<file path="src/rtl/seq_alu_pkg.sv">
`default_nettype none
//==============================================================================
// Module   : seq_alu_pkg
// Desc     : Opcodes, FSM state encoding and ERR bit positions for seq_alu.
// Revision : 1.0 - initial release
//==============================================================================
package seq_alu_pkg;

    localparam logic [3:0] OP_ADD = 4'b0000;
    localparam logic [3:0] OP_SUB = 4'b0001;
    localparam logic [3:0] OP_MUL = 4'b0010;
    localparam logic [3:0] OP_DIV = 4'b0011;
    localparam logic [3:0] OP_MOD = 4'b0100;

    typedef enum logic [1:0] {
        S_IDLE = 2'd0,
        S_ITER = 2'd1,
        S_FIX  = 2'd2,
        S_DONE = 2'd3
    } state_t;

    localparam int ERR_OVF = 0;
    localparam int ERR_DZ  = 1;

endpackage
`default_nettype wire

</file>
<file path="src/rtl/seq_alu_divstep.sv">
`default_nettype none
//==============================================================================
// Module   : seq_alu_divstep
// Desc     : One combinational restoring-division step on unsigned magnitudes.
// Revision : 1.0 - initial release
//==============================================================================
module seq_alu_divstep #(
    parameter int W = 16
) (
    input  logic [W-1:0] i_rem,
    input  logic [W-1:0] i_divisor,
    input  logic         i_dvd_bit,
    output logic [W-1:0] o_rem,
    output logic         o_q
);

    logic [W:0]   w_shift;
    logic [W-1:0] w_diff;

    // The incoming remainder is always below the divisor, so the restored
    // value fits in W bits. The difference is only used when it is non-negative.
    assign w_shift = {i_rem, i_dvd_bit};
    assign o_q     = (w_shift >= {1'b0, i_divisor});
    assign w_diff  = w_shift[W-1:0] - i_divisor;
    assign o_rem   = o_q ? w_diff : w_shift[W-1:0];

endmodule
`default_nettype wire

</file>
<file path="src/rtl/seq_alu.sv">
`default_nettype none
//==============================================================================
// Module   : seq_alu
// Desc     : Multi-cycle signed ALU (add/sub, shift-add multiply, restoring
//            divide/modulo) with START/BUSY/DONE handshake. Optional macro
//            SEQ_ALU_EARLY_TERM_EN ends multiply once the multiplier is spent.
// Revision : 1.0 - initial release
//==============================================================================
module seq_alu
    import seq_alu_pkg::*;
#(
    parameter int W  = 16,
    parameter int CW = $clog2(W + 1)
) (
    input  logic           CLK,
    input  logic           RST_N,
    input  logic           START,
    input  logic [3:0]     OP,
    input  logic [W-1:0]   IN1,
    input  logic [W-1:0]   IN2,
    output logic           BUSY,
    output logic           DONE,
    output logic [2*W-1:0] OUT,
    output logic [1:0]     ERR
);

    state_t         r_state;
    state_t         w_state_next;
    logic [3:0]     r_op;
    logic           r_neg;
    logic           r_a_neg;
    logic [CW-1:0]  r_cnt;
    logic [2*W-1:0] r_acc;
    logic [2*W-1:0] r_mcand;
    logic [W-1:0]   r_opb_mag;
    logic [W-1:0]   r_rem;
    logic [W-1:0]   r_dq;
    logic [2*W-1:0] r_out;
    logic [1:0]     r_err;

    logic [W-1:0]   w_a_mag;
    logic [W-1:0]   w_b_mag;
    logic           w_is_iter;
    logic           w_last;
    logic [2*W-1:0] w_acc_next;
    logic [W-1:0]   w_mplier_next;
    logic [W-1:0]   w_div_rem;
    logic           w_q_bit;
    logic [2*W-1:0] w_sc_res;
    logic [1:0]     w_sc_err;
    logic [2*W-1:0] w_fix_res;
    logic [1:0]     w_fix_err;

    function automatic logic [2*W-1:0] sext(input logic [W-1:0] v);
        return {{W{v[W-1]}}, v};
    endfunction

    // True when the upper W+1 bits are not a pure sign extension.
    function automatic logic out_of_range(input logic [2*W-1:0] v);
        return !((&v[2*W-1:W-1]) || !(|v[2*W-1:W-1]));
    endfunction

    assign w_a_mag   = IN1[W-1] ? -IN1 : IN1;
    assign w_b_mag   = IN2[W-1] ? -IN2 : IN2;
    assign w_is_iter = (OP == OP_MUL) ||
                       (((OP == OP_DIV) || (OP == OP_MOD)) && (IN2 != '0));

    assign w_acc_next    = r_opb_mag[0] ? (r_acc + r_mcand) : r_acc;
    assign w_mplier_next = r_opb_mag >> 1;

`ifdef SEQ_ALU_EARLY_TERM_EN
    assign w_last = (r_cnt == CW'(1)) || ((r_op == OP_MUL) && (w_mplier_next == '0));
`else
    assign w_last = (r_cnt == CW'(1));
`endif

    // During DIV/MOD the divisor magnitude sits unshifted in r_opb_mag.
    seq_alu_divstep #(
        .W (W)
    ) u_divstep (
        .i_rem     (r_rem),
        .i_divisor (r_opb_mag),
        .i_dvd_bit (r_dq[W-1]),
        .o_rem     (w_div_rem),
        .o_q       (w_q_bit)
    );

    always_comb begin
        w_sc_res = '0;
        w_sc_err = '0;
        case (OP)
            OP_ADD: begin
                w_sc_res          = sext(IN1) + sext(IN2);
                w_sc_err[ERR_OVF] = out_of_range(w_sc_res);
            end
            OP_SUB: begin
                w_sc_res          = sext(IN1) - sext(IN2);
                w_sc_err[ERR_OVF] = out_of_range(w_sc_res);
            end
            OP_MUL: begin
                w_sc_res = '0;
            end
            OP_DIV, OP_MOD: begin
                w_sc_err[ERR_DZ] = 1'b1;
            end
            default: begin
                w_sc_err = 2'b11;
            end
        endcase
    end

    always_comb begin
        w_fix_res = '0;
        w_fix_err = '0;
        case (r_op)
            OP_MUL: begin
                w_fix_res          = r_neg ? -r_acc : r_acc;
                w_fix_err[ERR_OVF] = out_of_range(w_fix_res);
            end
            OP_DIV: begin
                w_fix_res          = r_neg ? -{{W{1'b0}}, r_dq} : {{W{1'b0}}, r_dq};
                w_fix_err[ERR_OVF] = out_of_range(w_fix_res);
            end
            default: begin
                w_fix_res = r_a_neg ? -{{W{1'b0}}, r_rem} : {{W{1'b0}}, r_rem};
            end
        endcase
    end

    always_ff @(posedge CLK) begin
        if (!RST_N) begin
            r_state <= S_IDLE;
        end else begin
            r_state <= w_state_next;
        end
    end

    always_comb begin
        w_state_next = r_state;
        BUSY         = (r_state != S_IDLE);
        DONE         = (r_state == S_DONE);
        case (r_state)
            S_IDLE:  if (START) w_state_next = w_is_iter ? S_ITER : S_DONE;
            S_ITER:  if (w_last) w_state_next = S_FIX;
            S_FIX:   w_state_next = S_DONE;
            default: w_state_next = S_IDLE;
        endcase
    end

    always_ff @(posedge CLK) begin
        if (!RST_N) begin
            r_op      <= '0;
            r_neg     <= 1'b0;
            r_a_neg   <= 1'b0;
            r_cnt     <= '0;
            r_acc     <= '0;
            r_mcand   <= '0;
            r_opb_mag <= '0;
            r_rem     <= '0;
            r_dq      <= '0;
            r_out     <= '0;
            r_err     <= '0;
        end else begin
            case (r_state)
                S_IDLE: begin
                    if (START) begin
                        r_op      <= OP;
                        r_neg     <= IN1[W-1] ^ IN2[W-1];
                        r_a_neg   <= IN1[W-1];
                        r_cnt     <= CW'(W);
                        r_acc     <= '0;
                        r_mcand   <= {{W{1'b0}}, w_a_mag};
                        r_opb_mag <= w_b_mag;
                        r_rem     <= '0;
                        r_dq      <= w_a_mag;
                        if (!w_is_iter) begin
                            r_out <= w_sc_res;
                            r_err <= w_sc_err;
                        end
                    end
                end
                S_ITER: begin
                    r_cnt <= r_cnt - CW'(1);
                    if (r_op == OP_MUL) begin
                        r_acc     <= w_acc_next;
                        r_mcand   <= r_mcand << 1;
                        r_opb_mag <= w_mplier_next;
                    end else begin
                        r_rem <= w_div_rem;
                        r_dq  <= {r_dq[W-2:0], w_q_bit};
                    end
                end
                S_FIX: begin
                    r_out <= w_fix_res;
                    r_err <= w_fix_err;
                end
                default: begin
                    r_out <= r_out;
                end
            endcase
        end
    end

    assign OUT = r_out;
    assign ERR = r_err;

endmodule
`default_nettype wire

</file>
<file path="config.mk">
export PLATFORM = asap7
export DESIGN_NAME = seq_alu
export DESIGN_NICKNAME = d
export VERILOG_FILES = /design/src/rtl/seq_alu_pkg.sv /design/src/rtl/seq_alu_divstep.sv /design/src/rtl/seq_alu.sv
export SDC_FILE = /design/constraint.sdc
export NUM_CORES = 1
export LEC_CHECK = 0
export BUFFER_PORTS_ARGS = -buffer_cell BUFx4_ASAP7_75t_R
export CAP_MARGIN = 40
export CORE_MARGIN = 1.2
export CORE_UTILIZATION = 45
export CORNER = BC
export DETAILED_ROUTE_END_ITERATION = 10
export PLACE_DENSITY = 0.66
export SLEW_MARGIN = 20
export SYNTH_ARGS = -nofsm -noshare
export SYNTH_HDL_FRONTEND = slang
export SYNTH_SLANG_ARGS = --single-unit
</file>
<file path="constraint.sdc">
# times in ps, capacitances in fF
create_clock -name CLK -period 370 [get_ports CLK]
set_clock_uncertainty 5 [all_clocks]
set_input_delay 18.5 -clock CLK [delete_from_list [all_inputs] [get_ports CLK]]
set_output_delay 18.5 -clock CLK [all_outputs]
set_load 0.5 [all_outputs]
</file>
==> results.md, run 1 <==
* Clk sink count at 159
* Total GRT Usage at 10.78%
* I/O pin total at 75
* Adder-cell share of the synthesized area at 3.976%
* Ant. Diodes at 0
* Port Buf Inserts at 74
* Share of layout cells above drive strength 1 at 46.36%
* Async SR Flop Fraction at 0%
* WS Path Type: reg2reg
* Congestion Overflow GR at 0
* Die area at 610.7 µm²
* Seq pwr share at 23.8%
* Xor/xnor share of the synthesized area at 14.10%
* Die H at 24.71 µm
* Die W at 24.71 µm
* Drt pass-1 iters at 4
* Critical Path Fanout Max at 8
* TNS Setup at 0 ps
* Final Max Slew Viols at 0
* Core Box Area at 492.6 µm²
* Synth Register Bits at 159
* Post-synth top flop: DFFHQNx1
* Row count at 82
* Final GP Congestion at 0.5948
* Nets@finish at 2041
* Minimum clock period at 369.5 ps
* Maximum number of pins on one net before global-route repair at 91
* Maximum clock rate at 2706 MHz
* Drt total wl at 5.596 mm
* Leak pwr at 0.1796 µW
* Critical Path End Type: flip-flop
* Mapped Cells at 1917
* CTS root buf: BUFx8
* Crit path largest cell delay at 41 ps
* Vias in the first global route at 15.79k
* Switch share at 33.36%
* Fin util at 50.01%
* First-pass GRT wire length at 8.479 mm
* Startpoint Class: flip-flop
* Hold Crit Class: in2reg
* Switch Pwr at 1229 µW
* Main combinational cell family by area after synthesis: compound AO/OA/AOI/OAI gates
* Pint at 2455 µW
* CTS Buf Count at 17
* CP required at 414 ps
* Critical Path, Cell by Cell: INVx2, AND2x4, FAx1, INVx1, FAx1, OR2x2, AO221x1, AOI221x1, AOI211x1, OR3x1, AOI211x1, BUFx3, OR3x1, XNOR2x2, AO21x1, OA211x2
* Post-DR vias/cell at 8.279
* # Max-Cap Violations at 0
* Drt wl/cell at 2.576 µm
* CP top delay family: compound AO/OA/AOI/OAI gates
* Outcome: finished, final reports clean
* Post-Synthesis Net Count at 1963
* WL M4 at 505 µm
* Most frequent cells in the layout: INVx1, DFFHQNx1, AO21x1, BUFx3, XNOR2x2
* Hold_ws at 4.464 ps
* H-tree depth at 4
* Clock share of power at 25.4%
* Final ANT Viol Nets at 0
* Maximum VDD drop at 7386 µV
* Logic gate share of total power at 50.8%
* M2 Routed Length at 2.159 mm
* Slew Limit Headroom at 45.92%
* Avg Synthesized Cell Area at 0.1169 µm²
* CP Buf/Inv Count at 3
* Final-report setup violation count at 0
* Yosys cell types at 43
* Initial Utilization at 45.48%
* Routed via count at 17.98k
* CTS clock-pin slew for the worst setup and hold paths at 12 ps
* Most common cell after layout, fill and taps aside: INVx1
* Post-synthesis compound-gate area fraction at 28.51%
* Arrival @ worst endpoint at 414 ps
* Hold Fails Final Rpt at 0
* Final period utilization at 99.87%
* Routed wl M3 at 2.822 mm
* CTS Buffer Depth at 2
* Cell area after synthesis at 224.0 µm²
* Final Instance Count excl. Fillers at 2172
* Filler cells at 2546
* Simple-gate share of the synthesized area at 23.63%
* Sequential-to-total area share from yosys stat at 20.70%
* P&R area growth vs syn at 9.951%
* Cells after DPL at 2126
* RSZ-0062 raised after global routing: true
* YS warnings at 1
* TritonCTS clock tree: built
* Drt drc at 0
* Worst-Margin Slew at 173.1 ps
* Worst-skew pair later-pin latency at 63 ps
* DR iter-0 viols at 400
* Power Density at 14960 nW/µm²
* Slowest cell on crit path: DFFHQNx1
* Final HPWL DP at 4.346 mm
## stage by stage
stage	setup WS, ps	power [µW]	area [µm²]
2_1_floorplan	-27.97	2479	224.7
3_3_place_gp	-48.89	2716	236.7
3_5_place_dp	-57.99	2729	236.7
4_1_cts	2.662	3657	245.7
5_1_grt	-8.186	3781	246.3
6_report	0.4686	3684	246.3
## synth_stat cells (76+ instances only)
| cell | n | area, µm² |
|---|---|---|
| AND2x2 | 93 | 8.136 |
| AND3x1 | 105 | 9.185 |
| AO21x1 | 158 | 13.82 |
| BUFx2 | 170 | 12.39 |
| DFFHQNx1 | 159 | 46.36 |
| INVx1 | 172 | 7.523 |
| NAND2x1 | 84 | 7.348 |
| NOR2x1 | 76 | 6.648 |
| OA211x2 | 120 | 14.00 |
| OA21x2 | 115 | 11.74 |
| OR3x1 | 93 | 8.136 |
| XNOR2x2 | 132 | 21.17 |
## power groups by stage
stage                     sequential (µW)  combinational, µW  clock, µW
final                                 877               1870        935
after global routing                  882               1940        961
after CTS                             876               1840        940
after detailed placement              895               1830          0
after global placement                894               1820          0
after floorplan                       847               1630          0
## worst reg2reg max path, stage by stage, from the launching register on
cell      delay [ps]
DFFHQNx1          41
INVx2             10
AND2x4            16
FAx1              21
INVx1             16
FAx1              25
OR2x2             22
AO221x1           23
AOI221x1          21
AOI211x1          16
OR3x1             18
AOI211x1          23
BUFx3             25
OR3x1             24
XNOR2x2           21
AO21x1            12
OA211x2           19
## final cells by class
cell class	instances	area, µm²	area share (%)
Multi-Input combinational cell	1412	157.6	63.98
Timing Repair Buffer	233	21.58	8.760
Inverter	172	7.611	3.090
Sequential cell	159	46.36	18.82
Clock inverter	2	0.2187	0.08878
Tap cell	164	4.782	1.941
Clock buffer	30	8.165	3.315
## kinds of logic (layout without fill, tap and decap cells)
family	after synthesis	count (layout)
simple gates	584	584
flops	159	159
xor+xnor	197	197
fa+ha+maj	64	64
buf+inv	346	437
compound gates	567	567
## final timing paths
check / to / from / slack, ps / cells after the start
max: r_rem[6] / r_opb_mag[0] / 0.5 / 16
min: r_acc[28] / RST_N / 4 / 2
max reg2reg: r_rem[6] / r_opb_mag[0] / 0.5 / 16
min reg2reg: r_dq[7] / r_dq[7] / 43 / 1
## routing by layer
layer | vias to the layer above | global-route usage (%) | part of all wire, %
M7 | - | 0 | 0
M6 | 0 | 0 | 0
M5 | 0 | 1.927 | 1.9
M4 | 86 | 1.921 | 9.0
M3 | 1053 | 22.76 | 50
M2 | 10020 | 25.45 | 39
M1 | 6825 | - | -
## flip-flops by register name (all words and copies together) (netlist names), 2 cells and up
register   flops
r_state        2
r_rem         16
r_mcand       32
OUT           32
r_dq          16
r_acc         32
r_cnt          5
r_opb_mag     16
ERR            2
r_op           4
## repair_timing
| action | 4_1_cts | 5_1_grt |
|---|---|---|
| hold buffers | 8 | 0 |
| setup endpoints to repair | 0 | 18 |
| setup buffers | 0 | 6 |
| resized for setup | 0 | 3 |
| endpoints found under the hold margin | 8 | 0 |
Note: power is estimated with default switching activity, not from simulation.
==> run 2, diff against run 1 <==
==> constraint.sdc (replaced) <==
# times in ps, capacitances in fF
create_clock -name CLK -period 370 [get_ports CLK]
set_clock_uncertainty 5 [all_clocks]
set_input_delay 0 -clock CLK [delete_from_list [all_inputs] [get_ports CLK]]
set_output_delay 0 -clock CLK [all_outputs]
set_load 0.5 [all_outputs]
==> run 2 against run 1 <==
- sequential cell count is the same
- sequential share of layout area down 0.12 points
- critical endpoint is now r_rem[0]
- die area is the same
- clock power is 7.8% lower
==> results.md, run 2 (synthesized netlist as in run 1, its figures left out) <==
* Outcome: finished, final reports clean
* Most frequent cells in the layout: INVx1, DFFHQNx1, AO21x1, BUFx3, XNOR2x2
* Startpoint Class: flip-flop
* Nets@finish at 2052 (+0.54%)
* Fin util at 50.32% (+0.31 points)
* CTS root buf: BUFx8
* P&R area growth vs syn at 10.63%
* Fin area at 247.9 µm² (+0.62%)
* Global route hottest layer: M2
* # Max-Cap Violations at 0 (unchanged)
* Power Density at 14600 nW/µm² (-2.4%)
* Area of placed instances at 235.9 µm² (-0.35%)
* Hold Fails Final Rpt at 0 (unchanged)
* Port Buf Inserts at 74 (unchanged)
* Clk sink count at 159 (unchanged)
* Cells after DPL at 2118 (-0.38%)
* Final Instance Count excl. Fillers at 2183 (+0.51%)
* Dpl ws at -32.98 ps (+25.01 ps)
* Final HPWL DP at 4.394 mm (+1.1%)
* Critical path depth in cells at 16 (unchanged)
* Tot Pwr at 3619 µW (-1.8%)
* CTS clock-pin slew for the worst setup and hold paths at 13 ps (about the same)
* CP Buf/Inv Count at 3 (unchanged)
* Die W at 24.71 µm (unchanged)
* Critical Path End Type: flip-flop
* M3 usage at 23.03% (+0.27 points)
* Row count at 82 (unchanged)
* Share of layout cells above drive strength 1 at 46.61% (+0.24 points)
* Slowest cell on crit path: DFFHQNx1
* Post-DR vias/cell at 8.253 (-0.32%)
* RR Startpoint: r_opb_mag[0]
* Pint at 2319 µW (-5.6%)
* Hold Crit Class: in2reg
* Setup ws final at 5.834 ps (+5.365 ps)
* DR iter-0 viols at 431 (+7.8%)
* Reg2reg path depth at 16 (unchanged)
* Initial Utilization at 45.48% (unchanged)
* Routed via count at 18.02k (+0.19%)
* CTS Buf Count at 17 (unchanged)
* CP top delay family: compound AO/OA/AOI/OAI gates
* Final Max Slew Viols at 0 (unchanged)
* Die area at 610.7 µm² (unchanged)
* Leak pwr at 0.1790 µW (-0.31%)
* Final GP Congestion at 0.5938 (-0.17%)
* Most common cell after layout, fill and taps aside: INVx1
* Maximum clock rate at 2746 MHz (+1.5%)
* I/O pin total at 75 (unchanged)
* Final period utilization at 98.42% (-1.5 points)
* Slew Limit Headroom at 34.71% (-11 points)
* Final-report setup violation count at 0 (unchanged)
* Clock share of power at 23.8% (-1.6 points)
* H-tree depth at 4 (unchanged)
* WS Path Type: reg2reg
* Drt drc at 0 (unchanged)
* Crit path launch: r_opb_mag[0]
* M4 usage at 1.783% (-0.14 points)
* CP required at 414 ps (about the same)
* WHS Path Cells at 4 (+2)
* Total GRT Usage at 10.94% (+0.16 points)
* Critical Path Fanout Max at 8 (unchanged)
* Final ANT Viol Nets at 0 (unchanged)
* Arrival @ worst endpoint at 408 ps (-6 ps)
* Logic gate share of total power at 52.0% (+1.2 points)
* TritonCTS clock tree: built
* Die H at 24.71 µm (unchanged)
* CTS Buffer Depth at 2 (unchanged)
* Core Box Area at 492.6 µm² (unchanged)
* M2 usage at 25.52% (+0.067 points)
* First-pass GRT wire length at 8.572 mm (+1.1%)
* Minimum clock period at 364.2 ps (-5.365 ps)
* Switch Pwr at 1300 µW (+5.8%)
* Maximum number of pins on one net before global-route repair at 92 (+1.1%)
* Ant. Diodes at 0 (unchanged)
* Worst-Margin Slew at 208.9 ps (+35.85 ps)
* Critical Path, Cell by Cell: INVx2, AND2x4, FAx1, INVx1, FAx1, OR2x2, AO221x1, AOI221x1, AOI211x1, OR3x1, AOI211x1, BUFx3, OR3x1, XNOR2x2, AO21x1, OA211x2
* Filler cells at 2505 (-1.6%)
* Switch share at 35.92% (+2.6 points)
* Worst-skew pair later-pin latency at 63 ps (about the same)
* Maximum VDD drop at 9151 µV (+24%)
* Drt wl/cell at 2.598 µm (+0.83%)
* Crit path largest cell delay at 42 ps (about the same)
* Drt total wl at 5.671 mm (+1.3%)
* Seq pwr share at 24.2% (+0.4 points)
* Hold path startpoint: IN1[12]
* Congestion Overflow GR at 0 (unchanged)
* Vias in the first global route at 15.97k (+1.1%)
* Drt pass-1 iters at 4 (unchanged)
run 2: cell count changes in the layout (fill, tap and decap cells not counted), moves of 3 or more:
| cell | change |
|---|---|
| BUFx2 | +15 |
| BUFx3 | -5 |
| CKINVDCx5p33 | +3 |
| CKINVDCx6p67 | +4 |
| BUFx6f | -3 |
| BUFx24 | -3 |
| BUFx4f | -3 |
run 2: cell type report:
cell class	count	area (µm²)	share of cell area, %
well taps	164	4.782	1.929
flip-flops and latches	159	46.36	18.71
repair buffers	244	22.09	8.912
inverters	172	7.596	3.065
clock inverters	14	3.674	1.482
clock buffers	18	5.745	2.318
multi-input cells	1412	157.6	63.59
run 2: layer usage:
layer / vias up / routed length [µm]
M7: - / 0
M6: 0 / 0
M5: 0 / 159
M4: 105 / 546
M3: 1087 / 2830
M2: 9978 / 2135
M1: 6846 / -
run 2: metrics by stage:
step                TNS [ps]  hold WS [ps]
CTS                  -0.2777        0.1531
floorplan             -29.06         11.24
finish                     0         4.750
global placement      -173.4         31.23
detailed placement    -195.4         31.37
global route          -2.186         1.954
run 2: path summary, 6_finish.rpt:
check | to | slack, ps
setup reg to reg | r_rem[0] | 6
setup / recovery | r_rem[0] | 6
hold / removal | OUT[12] | 5
hold reg to reg | r_dq[7] | 43
run 2: worst min-delay path: cells and delay by family:
family / cells / cell delay (ps)
xor+xnor: 2 / 44
buf+inv: 1 / 18
compound gates: 1 / 17
run 2: timing repair:
item,4_1_cts,5_1_grt
pin swaps,7,5
setup buffers,3,3
hold buffers,26,1
endpoints found under the hold margin,26,3
setup endpoints to repair,1,10
gates resized for setup,2,0
run 2: power by group through the flow:
stage	clock, µW	combinational (µW)	sequential, µW
2_1_floorplan	0	1640	847
3_5_place_dp	0	1840	895
3_3_place_gp	0	1830	894
6_report	862	1880	876
5_1_grt	889	1940	881
4_1_cts	867	1860	875
==> run 3, diff against run 2 <==
--- a/config.mk
+++ b/config.mk
@@ -5,13 +5,14 @@
 export SDC_FILE = /design/constraint.sdc
 export NUM_CORES = 1
 export LEC_CHECK = 0
+export ABC_AREA = 1
 export BUFFER_PORTS_ARGS = -buffer_cell BUFx4_ASAP7_75t_R
 export CAP_MARGIN = 40
 export CORE_MARGIN = 1.2
 export CORE_UTILIZATION = 45
 export CORNER = BC
 export DETAILED_ROUTE_END_ITERATION = 10
-export PLACE_DENSITY = 0.66
+export GPL_ROUTABILITY_DRIVEN = 1
 export SLEW_MARGIN = 20
 export SYNTH_ARGS = -nofsm -noshare
 export SYNTH_HDL_FRONTEND = slang
==> constraint.sdc (replaced) <==
# times in ps, capacitances in fF
create_clock -name CLK -period 430 [get_ports CLK]
set_clock_uncertainty 5 [all_clocks]
set_input_delay 0 -clock CLK [delete_from_list [all_inputs] [get_ports CLK]]
set_output_delay 0 -clock CLK [all_outputs]
set_load 0.5 [all_outputs]
==> run 3 against run 2 <==
- fmax up 5.2%
- sequential cell count unchanged
- largest cell class unchanged
- critical path type unchanged
- power up 16%
- global-route usage up 0.33 points
- via count up 2.3%
- clock power down 7.0%
==> results.md, run 3 <==
* Outcome: finished, final reports clean
* Die area at 634.9 µm² (+4.0%)
* Fin util at 50.69% (+0.37 points)
* I/O pin total at 75 (unchanged)
* Final Max Slew Viols at 0 (unchanged)
* WS Path Type: reg2reg
* Hold Fails Final Rpt at 0 (unchanged)
* Drt pass-1 iters at 4 (unchanged)
* Initial Utilization at 45.91% (+0.43 points)
* Most common cell after layout, fill and taps aside: INVx1
* Filler cells at 2760 (+10%)
* Hold Crit Class: in2reg
* Die H at 25.20 µm (+2.0%)
* TritonCTS clock tree: built
* Nets@finish at 2288 (+12%)
* Crit path launch: r_dq[15]
* M2 Routed Length at 2.340 mm (+9.6%)
* DR iter-0 viols at 329 (-24%)
* Mapped Cells at 2137 (+11%)
* Reg-to-reg setup timing slack at 84 ps (+78 ps)
* H-tree depth at 4 (unchanged)
* Core Box Area at 509.5 µm² (+3.4%)
* Yosys cell types at 37 (-14%)
* Setup Buffers After CTS at 0 (-3)
* Synth cell count leaders: INVx1, NOR2x1, NAND2x1
* RR Startpoint: r_dq[15]
* RSZ-0062 raised after global routing: false
* Drt total wl at 5.969 mm (+5.3%)
* Synth Register Bits at 159 (unchanged)
* Count leader, synth: INVx1
* Post-Synthesis Net Count at 2183 (+11%)
* Arrival @ worst endpoint at 393 ps (-15 ps)
* # Max-Cap Violations at 0 (unchanged)
* Ant. Diodes at 0 (unchanged)
* Total GRT Usage at 11.28% (+0.33 points)
* Final-report setup violation count at 0 (unchanged)
* RR Endpoint: r_rem[12]
* Leak pwr at 0.1716 µW (-4.1%)
* CTS root buf: BUFx8
* Die W at 25.20 µm (+2.0%)
* Startpoint Class: flip-flop
* Worst-Margin Slew at 139.6 ps (-69.33 ps)
* Most frequent cells in the layout: INVx1, NOR2x1, NAND2x1, AO21x1, AOI21x1
* YS warnings at 1 (unchanged)
* CP required at 477 ps (+63 ps)
* Vias in the first global route at 16.33k (+2.2%)
* Critical Path End Type: flip-flop
* Cell area after synthesis at 233.9 µm² (+4.4%)
* Drt wl/cell at 2.466 µm (-5.1%)
* Async SR Flop Fraction at 0% (unchanged)
* Maximum number of pins on one net before global-route repair at 50 (-46%)
* Critical Path Fanout Max at 22 (+14)
* CTS Buf Count at 17 (unchanged)
* Minimum clock period at 346.2 ps (-17.95 ps)
* Power Density at 16200 nW/µm² (+11%)
* Tot Pwr at 4183 µW (+16%)
* Hold_ws at 2.794 ps (-1.956 ps)
* First-pass GRT wire length at 9.015 mm (+5.2%)
* Final period utilization at 80.52% (-18 points)
* Drt drc at 0 (unchanged)
* TNS Setup at 0 ps (unchanged)
* Reg2reg path depth at 15 (-1)
* Slew Limit Headroom at 56.38% (+22 points)
* Routed wl M3 at 3.039 mm (+7.4%)
* Congestion Overflow GR at 0 (unchanged)
* Leading area contributor after synthesis: DFFHQNx1
* P&R area growth vs syn at 10.41%
* Share of layout cells above drive strength 1 at 30.42% (-16 points)
* Row count at 83 (+1.2%)
* Critical Path Sink: r_rem[12]
* Post-DR vias/cell at 7.616 (-7.7%)
* WL M4 at 454 µm (-17%)
* Post-synth top flop: DFFHQNx1
* Clk sink count at 159 (unchanged)
* Final GP Congestion at 0.5934 (about the same)
* Final Instance Count excl. Fillers at 2421 (+11%)
* Sequential-to-total area share from yosys stat at 19.82% (-0.87 points)
* Maximum VDD drop at 8417 µV (-8.0%)
* Port Buf Inserts at 74 (unchanged)
* CTS Buffer Depth at 2 (unchanged)
* CTS clock-pin slew for the worst setup and hold paths at 13 ps (about the same)
* Final ANT Viol Nets at 0 (unchanged)
* Cells after DPL at 2301 (+8.6%)
* Top cells by area, synth: DFFHQNx1, NOR2x1, AOI21x1, NAND2x1, AO21x1
* Final HPWL DP at 4.692 mm (+6.8%)
* Synth top area share at 19.82% (-0.87 points)
* Worst-skew pair later-pin latency at 66 ps (+3 ps)
* Avg Synthesized Cell Area at 0.1095 µm² (-6.3%)
* Routed via count at 18.44k (+2.3%)
* Maximum clock rate at 2888 MHz (+5.2%)
==> run 3: changes by cell type after synthesis, moves of 55 or more <==
cell,previous run,this run
INVx1,172,297
XNOR2x2,132,36
OR3x1,93,6
NOR2x1,76,230
AND3x1,105,50
OAI21x1,36,131
AOI21x1,34,169
BUFx2,170,99
OA211x2,120,32
NAND2x1,84,223
==> run 3: kinds of logic (layout without fill, tap and decap cells) <==
family	count (synthesis)	after routing	synth area share, %
AO/OA/AOI/OAI	716	716	33.42
AND/OR/NAND/NOR	702	702	27.25
buffers and inverters	406	524	9.007
flip-flops	159	159	19.82
XOR/XNOR	132	132	9.051
adder cells (fa/ha/maj)	22	22	1.452
==> run 3: cell type report <==
type                    instances  area, µm²  area share, %
repair buffers                192      17.12          6.628
inverters                     300      13.19          5.109
well taps                     166      4.841          1.874
clock inverters                12      3.645          1.411
flip-flops and latches        159      46.36          17.95
clock buffers                  20      6.619          2.563
multi-input cells            1572      166.5          64.46
==> run 3: repair_timing <==
item | CTS | global route
gates resized for setup | 0 | 0
hold endpoints to repair | 87 | 0
hold buffers | 88 | 0
==> run 3: worst max-delay path: stages, from the launching register on <==
cell and delay, ps:
DFFHQNx1 40, INVx1 30, NOR2x1 18, FAx1 24, INVx1 14, FAx1 23, AND2x2 24, AOI21x1 10
OAI21x1 16, AO21x1 23, NAND2x1 9, OAI21x1 11, BUFx3 31, OA21x2 27, OAI21x1 9, AOI21x1 11
==> run 3: metal layers <==
layer	vias to the layer above	GRT usage, %
M5	2	2.246
M6	2	0
M1	7176	-
M4	120	2.546
M7	-	0
M2	10270	25.97
M3	874	23.71
==> run 3: how the worst min path moves through the flow <==
stage                     cells past startpoint  slack (ps)           end   start
after floorplan                               1         0.6       r_op[0]   OP[0]
after global placement                        2          21       r_op[1]   OP[1]
after detailed placement                      2          22       r_op[1]   OP[1]
after CTS                                     5         0.4  r_opb_mag[9]  IN2[9]
after global routing                          6           1    r_mcand[7]  IN1[7]
final                                         5           3    r_mcand[5]  IN1[5]
==> run 3: through the flow <==
stage / area (µm²) / setup slack, ps
finish: 258.3 / 83.78
global route: 258.3 / 71.56
CTS: 258.3 / 87.72
detailed placement: 241.6 / 88.25
global placement: 241.1 / 91.81
floorplan: 233.9 / 111.7
==> run 3: power breakdown <==
group          switching, µW  leakage (µW)  internal [µW]
logic                   1380         0.138           1040
clock network            322       0.00817            480
registers                137        0.0259            822
total                   1840         0.172           2340
